`src/rtl/ex_stage_unit.sv`:
```
// Execute stage: one-hot ALU select, flag-based branch resolution and an
// iterative restoring divider for DIV/MOD, all behind a registered result.
module ex_stage_unit #(
  parameter int DATA_W     = 32,
  parameter int DIV_CYCLES = 32
) (
  input  logic              clk,
  input  logic              reset,
  input  logic              in_valid,
  output logic              in_ready,
  input  logic [21:0]       ctrl_in,
  input  logic [DATA_W-1:0] pc_in,
  input  logic [DATA_W-1:0] op_a,
  input  logic [DATA_W-1:0] op_b,
  input  logic [DATA_W-1:0] immx,
  input  logic [DATA_W-1:0] st_data_in,
  input  logic [DATA_W-1:0] br_target,
  output logic              out_valid,
  input  logic              out_ready,
  output logic [DATA_W-1:0] alu_result,
  output logic [DATA_W-1:0] st_data_out,
  output logic [21:0]       ctrl_out,
  output logic              branch_taken,
  output logic [DATA_W-1:0] branch_pc,
  output logic              flag_e,
  output logic              flag_gt,
  output logic              illegal
);

  localparam int CNT_W = $clog2(DIV_CYCLES + 1);
  localparam logic [CNT_W-1:0] DIV_LAST = CNT_W'(DIV_CYCLES);

  typedef enum logic {IDLE, DIV} state_t;
  state_t state_reg, state_next;

  logic is_st, is_ld, is_beq, is_bgt, is_ret, is_imm, is_ubr, is_call;
  logic is_add, is_sub, is_cmp, is_mul, is_div, is_mod;
  logic is_lsl, is_lsr, is_asr, is_or, is_and, is_not, is_mov;

  assign is_st   = ctrl_in[0];
  assign is_ld   = ctrl_in[1];
  assign is_beq  = ctrl_in[2];
  assign is_bgt  = ctrl_in[3];
  assign is_ret  = ctrl_in[4];
  assign is_imm  = ctrl_in[5];
  assign is_ubr  = ctrl_in[7];
  assign is_call = ctrl_in[8];
  assign is_add  = ctrl_in[9];
  assign is_sub  = ctrl_in[10];
  assign is_cmp  = ctrl_in[11];
  assign is_mul  = ctrl_in[12];
  assign is_div  = ctrl_in[13];
  assign is_mod  = ctrl_in[14];
  assign is_lsl  = ctrl_in[15];
  assign is_lsr  = ctrl_in[16];
  assign is_asr  = ctrl_in[17];
  assign is_or   = ctrl_in[18];
  assign is_and  = ctrl_in[19];
  assign is_not  = ctrl_in[20];
  assign is_mov  = ctrl_in[21];

  logic [DATA_W-1:0] b_val;
  logic [4:0]        sh;
  logic [12:0]       alu_sel;
  logic              illegal_now;

  assign b_val   = is_imm ? immx : op_b;
  assign sh      = b_val[4:0];
  assign alu_sel = ctrl_in[21:9];
  // Clearing the lowest set bit leaves something only if two or more were set.
  assign illegal_now = |(alu_sel & (alu_sel - 13'd1));

  logic [DATA_W-1:0] single_res;
  always_comb begin
    single_res = '0;
    if (illegal_now)                single_res = '0;
    else if (is_call)               single_res = pc_in + DATA_W'(4);
    else if (is_add | is_ld | is_st) single_res = op_a + b_val;
    else if (is_sub | is_cmp)       single_res = op_a - b_val;
    else if (is_mul)                single_res = op_a * b_val;
    else if (is_lsl)                single_res = op_a << sh;
    else if (is_lsr)                single_res = op_a >> sh;
    else if (is_asr)                single_res = $unsigned($signed(op_a) >>> sh);
    else if (is_or)                 single_res = op_a | b_val;
    else if (is_and)                single_res = op_a & b_val;
    else if (is_not)                single_res = ~b_val;
    else if (is_mov)                single_res = b_val;
  end

  logic              is_branch, taken_now;
  logic [DATA_W-1:0] bpc_now;

  // Flags are the registered values, so a preceding CMP is already visible.
  assign is_branch = is_beq | is_bgt | is_ubr | is_ret;
  assign taken_now = is_ubr | (is_beq & flag_e) | (is_bgt & flag_gt);
  assign bpc_now   = !is_branch ? '0 : (is_ret ? op_a : br_target);

  logic accept, is_divop, start_div, load_single, div_done;
  logic [CNT_W-1:0] cnt_reg;

  assign accept      = in_valid && in_ready;
  assign is_divop    = (is_div | is_mod) && !illegal_now;
  assign start_div   = accept && is_divop;
  assign load_single = accept && !is_divop;
  assign div_done    = (state_reg == DIV) && (cnt_reg == DIV_LAST);

  always_ff @(posedge clk or posedge reset) begin
    if (reset) state_reg <= IDLE;
    else       state_reg <= state_next;
  end

  always_comb begin
    state_next = state_reg;
    in_ready   = 1'b0;
    case (state_reg)
      IDLE: begin
        in_ready = !out_valid || out_ready;
        if (in_valid && in_ready && is_divop) state_next = DIV;
      end
      DIV: begin
        if (div_done) state_next = IDLE;
      end
      default: state_next = IDLE;
    endcase
  end

  logic [DATA_W-1:0] dividend_reg, rem_reg, quo_reg, dsor_reg;
  logic              a_neg_reg, q_neg_reg, dzero_reg, mod_reg;
  logic [21:0]       ctrl_hold_reg;
  logic [DATA_W-1:0] st_hold_reg, bpc_hold_reg;
  logic              bt_hold_reg;

  logic [DATA_W-1:0] a_mag, b_mag;
  assign a_mag = op_a[DATA_W-1] ? -op_a : op_a;
  assign b_mag = op_b[DATA_W-1] ? -op_b : op_b;

  // One restoring step: shift the next dividend bit in, subtract if it fits.
  logic [DATA_W:0]   rem_sh;
  logic              fits;
  logic [DATA_W-1:0] rem_step, quo_step;
  assign rem_sh   = {rem_reg, quo_reg[DATA_W-1]};
  assign fits     = rem_sh >= {1'b0, dsor_reg};
  assign rem_step = fits ? (rem_sh[DATA_W-1:0] - dsor_reg) : rem_sh[DATA_W-1:0];
  assign quo_step = {quo_reg[DATA_W-2:0], fits};

  logic [DATA_W-1:0] q_signed, r_signed, div_val;
  assign q_signed = q_neg_reg ? -quo_reg : quo_reg;
  assign r_signed = a_neg_reg ? -rem_reg : rem_reg;
  assign div_val  = mod_reg ? (dzero_reg ? dividend_reg : r_signed)
                            : (dzero_reg ? '1 : q_signed);

  always_ff @(posedge clk or posedge reset) begin
    if (reset) begin
      dividend_reg  <= '0;
      rem_reg       <= '0;
      quo_reg       <= '0;
      dsor_reg      <= '0;
      cnt_reg       <= '0;
      a_neg_reg     <= 1'b0;
      q_neg_reg     <= 1'b0;
      dzero_reg     <= 1'b0;
      mod_reg       <= 1'b0;
      ctrl_hold_reg <= '0;
      st_hold_reg   <= '0;
      bpc_hold_reg  <= '0;
      bt_hold_reg   <= 1'b0;
    end else if (start_div) begin
      dividend_reg  <= op_a;
      rem_reg       <= '0;
      quo_reg       <= a_mag;
      dsor_reg      <= b_mag;
      cnt_reg       <= '0;
      a_neg_reg     <= op_a[DATA_W-1];
      q_neg_reg     <= op_a[DATA_W-1] ^ op_b[DATA_W-1];
      dzero_reg     <= (op_b == '0);
      mod_reg       <= is_mod;
      ctrl_hold_reg <= ctrl_in;
      st_hold_reg   <= st_data_in;
      bpc_hold_reg  <= bpc_now;
      bt_hold_reg   <= taken_now;
    end else if ((state_reg == DIV) && (cnt_reg != DIV_LAST)) begin
      rem_reg <= rem_step;
      quo_reg <= quo_step;
      cnt_reg <= cnt_reg + CNT_W'(1);
    end
  end

  always_ff @(posedge clk or posedge reset) begin
    if (reset) begin
      flag_e  <= 1'b0;
      flag_gt <= 1'b0;
    end else if (accept && is_cmp && !illegal_now) begin
      flag_e  <= (op_a == b_val);
      flag_gt <= ($signed(op_a) > $signed(b_val));
    end
  end

  always_ff @(posedge clk or posedge reset) begin
    if (reset) begin
      out_valid    <= 1'b0;
      alu_result   <= '0;
      st_data_out  <= '0;
      ctrl_out     <= '0;
      branch_taken <= 1'b0;
      branch_pc    <= '0;
      illegal      <= 1'b0;
    end else if (load_single) begin
      out_valid    <= 1'b1;
      alu_result   <= single_res;
      st_data_out  <= st_data_in;
      ctrl_out     <= ctrl_in;
      branch_taken <= is_branch & taken_now;
      branch_pc    <= bpc_now;
      illegal      <= illegal_now;
    end else if (div_done) begin
      out_valid    <= 1'b1;
      alu_result   <= div_val;
      st_data_out  <= st_hold_reg;
      ctrl_out     <= ctrl_hold_reg;
      branch_taken <= bt_hold_reg;
      branch_pc    <= bpc_hold_reg;
      illegal      <= 1'b0;
    end else if (out_ready) begin
      out_valid <= 1'b0;
    end
  end

endmodule

```
`config.mk`:
```
export PLATFORM = ihp-sg13g2
export DESIGN_NAME = ex_stage_unit
export DESIGN_NICKNAME = d
export VERILOG_FILES = /design/src/rtl/ex_stage_unit.sv
export SDC_FILE = /design/constraint.sdc
export NUM_CORES = 2
export LEC_CHECK = 0
export ABC_AREA = 1
export BUFFER_PORTS_ARGS = -buffer_cell sg13g2_buf_1
export CAP_MARGIN = 20
export CORE_MARGIN = 30
export CORE_UTILIZATION = 45
export DETAILED_ROUTE_END_ITERATION = 7
export GPL_TIMING_DRIVEN = 0
export HOLD_SLACK_MARGIN = 0.15
export MAX_ROUTING_LAYER = Metal4
export PLACE_DENSITY = 0.69
export SETUP_SLACK_MARGIN = 0.3
export SLEW_MARGIN = 20
export SYNTH_ARGS = -nofsm -noshare
export SYNTH_HDL_FRONTEND = slang
export SYNTH_SLANG_ARGS = --single-unit
```
`constraint.sdc`:
```
create_clock -name clk -period 6.6 [get_ports clk]
set_input_delay 0.99 -clock clk [delete_from_list [all_inputs] [get_ports clk]]
set_output_delay 0.99 -clock clk [all_outputs]
set_load 0.05 [all_outputs]
```
# --- After elaboration in Yosys (flattened, before gate mapping) ---
# Index checks and enable logic that the tools add are counted.
op_classes:
  n_addsub: 10
  multipliers: 1
  order_cmp: 2
  eq_ne: 3
  shift: 3
  muxes: 48
  bitwise_logic: 18
  reduce_logical: 19
ops:
  columns: ["cell", "count"]
  rows:
  - ["2-to-1 mux 32 bit", 33]
  - ["negation 32 bit", 4]
  - ["subtractor 32 bit", 2]
  - ["2-to-1 mux 22 bit", 2]
  - [">= comparator 33 x 32 -> 1 bit", 1]
  - ["adder 32 x 3 -> 32 bit (second input constant)", 1]
  - ["adder 32 bit", 1]
  - ["bitwise AND 32 bit", 1]
  - ["== test 32 bit", 1]
  - ["> comparator 32 bit", 1]
  - ["zero test 32 bit", 1]
  - ["multiplier 32 x 32 -> 32 bit", 1]
  - ["NOT 32 bit", 1]
  - ["OR 32 bit", 1]
  - ["<< shifter 32 x 5 -> 32 bit", 1]
  - ["right shift 32 x 5 -> 32 bit", 1]
  - [">>> shifter 32 x 5 -> 32 bit", 1]
  - ["bitwise AND 13 bit", 1]
  - ["OR reduction 13 bit", 1]
  - ["subtractor 13 x 1 -> 13 bit (second input constant)", 1]
  - ["2-to-1 mux 6 bit", 2]
  - ["logical AND 1 bit", 10]
  - ["2-to-1 mux 1 bit", 10]
  - ["OR 1 bit", 9]
  - ["other kinds (11)", 16]
totals:
  reg_bits: 349
  inputBits: 218
  output_inout_bits: 124
  word_cells: 127

# --- Depth between registers and ports, before layout ---
depth:
  depth_word: 14
  depth_mapped: 64
  ltp_nobuf: 61

# --- Least setup slack after synthesis ---
# No wires, ideal clock.
synth_path:
  path_kind: "input port to flip-flop"
  from: "input ctrl_in[5]"
  to: "register alu_result[31]"
  setup_time_ns: 0.122
  t_arrival_ns: 4.723
  required_ns: 6.478
  setup_slack_ns: 1.755
  stages: 42
  n_path_buf: 6
  cell_sequence: "buf_16 buf_16 buf_16 buf_8 o21ai_1 buf_8 buf_4 nand2_1 xor2_1 a21oi_1 xnor2_1 xnor2_1 xor2_1 xnor2_1 xor2_1 xor2_1 xor2_1 xor2_1 [... 6 more ...] nand2_1 nor2_1 nand2_2 nand2_2 nand2_2 nand2_2 nand2_2 nand2_2 nand2_2 nand2_2 nand2_1 nand3_1 nand2_2 nand2_1 nand2_1 nand2_2 nand2_2 a21oi_2"
synth_between:
  elab_chain_len: 14
  elab_cells_between_ends: 23
  cone_classes: "add/sub: 2; mul: 1; shift: 3; mux: 14; bitwise: 3"
synth_lines:
  columns: ["item", "line", "text"]
  rows:
  - ["from (decl)", "11", "input logic [21:0] ctrl_in,"]
  - ["2-to-1 mux 32 bit *", "67", "assign b_val = is_imm ? immx : op_b;"]
  - ["branches (longest 9 deep; another with multiplier 32 x 32 -> 32 bit)", null, null]
  - ["2-to-1 mux 32 bit *", "78", "else if (is_add | is_ld | is_st) single_res = op_a + b_val;"]
  - ["2-to-1 mux 32 bit *", "77", "else if (is_call) single_res = pc_in + DATA_W'(4);"]
  - ["2-to-1 mux 32 bit *", "76", "if (illegal_now) single_res = '0;"]
  - ["2-to-1 mux 32 bit *", "207", "end else if (load_single) begin"]
  - ["to (signal assigned)", "209", "alu_result <= single_res;"]
  - ["to (signal assigned)", "217", "alu_result <= div_val;"]
  - ["to (decl)", "20", "output logic [DATA_W-1:0] alu_result,"]
# Mark *: on every way between the ends.
# A chain may end at the register's enable or synchronous reset.

# --- Worst setup path in the final report ---
layout_path:
  from: "input ctrl_in[5]"
  to: "register alu_result[27]"
# Same word-level chain as after synthesis.

==> qor.txt <==
Fin crit share: 95.5%
Fmax: 159 MHz
Residual DRC: 89
Post-Syn Area per Cell: 11.5 sq um
Max Root-Sink Buffers: 3
Worst path max stage delay: 0.26 ns
WP data arrival: 6.47 ns
Largest net degree at the start of global routing: 9
Distinct cells, synth: 39
Core Area: 189000 sq um
Slew headroom: 72.7%
Clock transition at path regs: 0.02 ns
CTS hold repair buffers: 0
Worst-skew pair later-pin latency: 0.33 ns
Root Driver: buf_16
Pleak: 6.26 uW
Layout Skew: 0.0388 ns
Remaining global-route overflow: 0
Most used cell, CP: xor2_1
Max-cap violations: 0
WP data required: 6.77 ns
Initial DRC count: 6965
CP Launch Type: primary input
Worst Setup SP: ctrl_in[5]
Worst hold slack: 0.276 ns
Final hold violation count: 0
Fin. max-slew vios: 0
IO Port Bufs: 295
Mapped Area: 85700 sq um
Post-synthesis cell count: 7487
Power Dens Cells: 278 nW/um^2
Htree depth: 3
Worst-margin pin slew: 0.684 ns
Share of post-route cells with drive strength above 1: 8.89%
Crit Path Max Fanout: 8
Die Y: 496 microns
CTS tree: done
Worst vdd ir: 0.0883 V
First-pass GRT wire length: 450000 microns
Worst r2r src: dsor_reg[0]$_DFFE_PP0P_
Setup violators final: 0
Max-fanout violation count: 0
Clk sink count: 347
Cell row count: 115
Starting density of the core: 45.3%
Crit end category: flop
Sequential area share after synthesis: 19.8%
Slowest cell on the critical path: xnor2_1
HP Class: reg -> reg
Die width: 496 microns
IO Pins: 342
# Taps: 0
Die Area: 246000 sq um
Dpl hpwl: 278000 microns
Final Instance Area: 96700 sq um
Initial antenna violation count: 1
Post-layout minimum cycle time: 6.30 ns
CTS buffer count: 53
Drt pass-1 iters: 8
Vias in the first global route: 52818
Worst hold start: ctrl_hold_reg[9]$_DFFE_PP0P_
All-Layer GR Usage: 22.9%
Post-layout nets: 8783
Vias per cell: 6.90
Result of the run: finished, violations left
Unrepaired setup endpoints after global routing: true
Routed WL: 331000 microns
Syn Nets: 7705
Routed len/inst: 38.7 microns
Gpl congestion: 0.858
Growth of design area from synthesis to finish: 12.8%
Tot Pwr: 26900 uW
Final ANT Viol Nets: 0
Yosys reg bits: 347
Area after DPL: 91000 sq um
Yosys warning total: 1
Setup CP Type: in -> reg
Failing checks: design-rule violations
Diode count: 0
Via count: 59103
-- Yosys cell counts --
cell	count	area share (%)
a221oi_1	27	0.46
nor3_2	3	0.057
buf_1	274	2.3
nand3b_1	29	0.43
dfrbpq_1	347	20
xor2_1	496	8.4
nand2_2	142	1.8
nor4_1	5	0.063
inv_2	43	0.36
xnor2_1	478	8.1
nand2_1	1228	10
buf_8	75	2.1
and2_1	96	1.0
nand4_1	13	0.17
buf_16	36	1.9
or2_2	3	0.038
o21ai_1	695	7.4
inv_8	3	0.063
a22oi_1	174	2.2
nor2_2	75	0.95
nor3_1	45	0.48
and3_1	18	0.27
a21oi_2	21	0.36
nand2b_1	188	2.0
a21o_1	153	2.3
inv_1	643	4.1
mux2_1	62	1.3
buf_4	56	0.95
a21oi_1	659	7.0
nand2b_2	19	0.32
or3_1	2	0.030
nor2_1	796	6.7
nand3_1	346	3.7
inv_4	11	0.14
buf_2	64	0.68
nor2b_2	10	0.15
nor2b_1	141	1.5
or2_1	10	0.11
inv_16	1	0.040
-- routing by layer --
layer | track usage, % | vias to the layer above | wire length (microns)
Metal3 | 27.4 | 4855 | 150000
Metal4 | 3.35 | 0 | 50500
Metal2 | 36.8 | 27750 | 131000
Metal5 | - | - | 0
Metal1 | - | 26498 | -
-- area by class of cell --
cell class	count	area, sq um
fill	11649	92700
clock buffer	58	2630
inverter	701	4050
sequential	347	17000
multi-input combinational	5934	58100
timing repair buffer	1023	7980
buffer	505	6930
-- cells in the final DEF (no fill, tap or decap), types with 2 or more instances in the layout --
cell type / count
buf_1: 1220
nand2_1: 1206
nor2_1: 782
o21ai_1: 695
a21oi_1: 651
inv_1: 631
xor2_1: 496
xnor2_1: 478
dfrbpq_1: 347
nand3_1: 346
nand2b_1: 187
a22oi_1: 174
nand2_2: 164
a21o_1: 153
nor2b_1: 134
buf_2: 110
buf_16: 104
and2_1: 95
nor2_2: 89
buf_8: 84
buf_4: 68
mux2_1: 62
inv_2: 53
nor3_1: 45
nand3b_1: 29
a21oi_2: 29
a221oi_1: 27
nand2b_2: 20
and3_1: 18
nor2b_2: 17
nand4_1: 13
inv_4: 13
or2_1: 10
nor4_1: 5
nor3_2: 3
or2_2: 3
inv_8: 3
or3_1: 2
-- per-stage QoR --
| step | std cells | setup WS [ns] | util (%) | TNS, ns |
|---|---|---|---|---|
| floorplan | 7487 | 1.75 | - | 0 |
| global placement | 7782 | 0.285 | 46.4 | 0 |
| detailed placement | 8209 | -0.945 | 48.0 | -5.96 |
| CTS | 8412 | 0.307 | 50.1 | 0 |
| global route | 8568 | 0.0848 | 51.1 | 0 |
| finish | 8568 | 0.298 | 51.1 | 0 |
-- kinds of logic (layout without fill, tap and decap cells) --
logic type	after synthesis	after routing	synth area share (%)
AO/OA/AOI/OAI	1729	1729	19.6
XOR/XNOR	974	974	16.5
buffers and inverters	1206	2287	12.6
flip-flops	347	347	19.8
multiplexers	62	62	1.31
AND/OR/NAND/NOR	3169	3169	30.2
-- power by group --
group          total, uW  internal [uW]  switching (uW)
logic              21800           9100           12700
registers           3150           3070            76.0
clock network       1970           1280             686
total              26900          13400           13500
-- timing repair --
action / CTS / global route
pin swaps: 67 / 151
gates resized for setup: 53 / 129
endpoints found under the setup margin: 10 / 15
setup buffers: 145 / 156
-- path summary, 6_finish.rpt --
kind                                                endpoint  slack, ns  depth (start not counted)
worst max-delay path              alu_result[27]$_DFFE_PP0P_       0.30                         40
worst min-delay path            ctrl_hold_reg[9]$_DFFE_PP0P_       0.28                          1
worst max register to register       rem_reg[21]$_DFFE_PP0P_       1.83                         43
worst min register to register  ctrl_hold_reg[9]$_DFFE_PP0P_       0.28                          1
max in group asynchronous          branch_pc[14]$_DFFE_PP0P_       4.07                          9
min in group asynchronous            quo_reg[23]$_DFFE_PP0P_       1.34                          4
-- critical path, delay by kind of cell --
family	cells	cell delay [ns]
AOI/OAI and AO/OA	3	0.48
xor gates and xnor gates	15	2.74
buffers and inverters	10	1.09
and+or+nand+nor	12	1.07
Note: power is estimated with default switching activity, not from simulation.
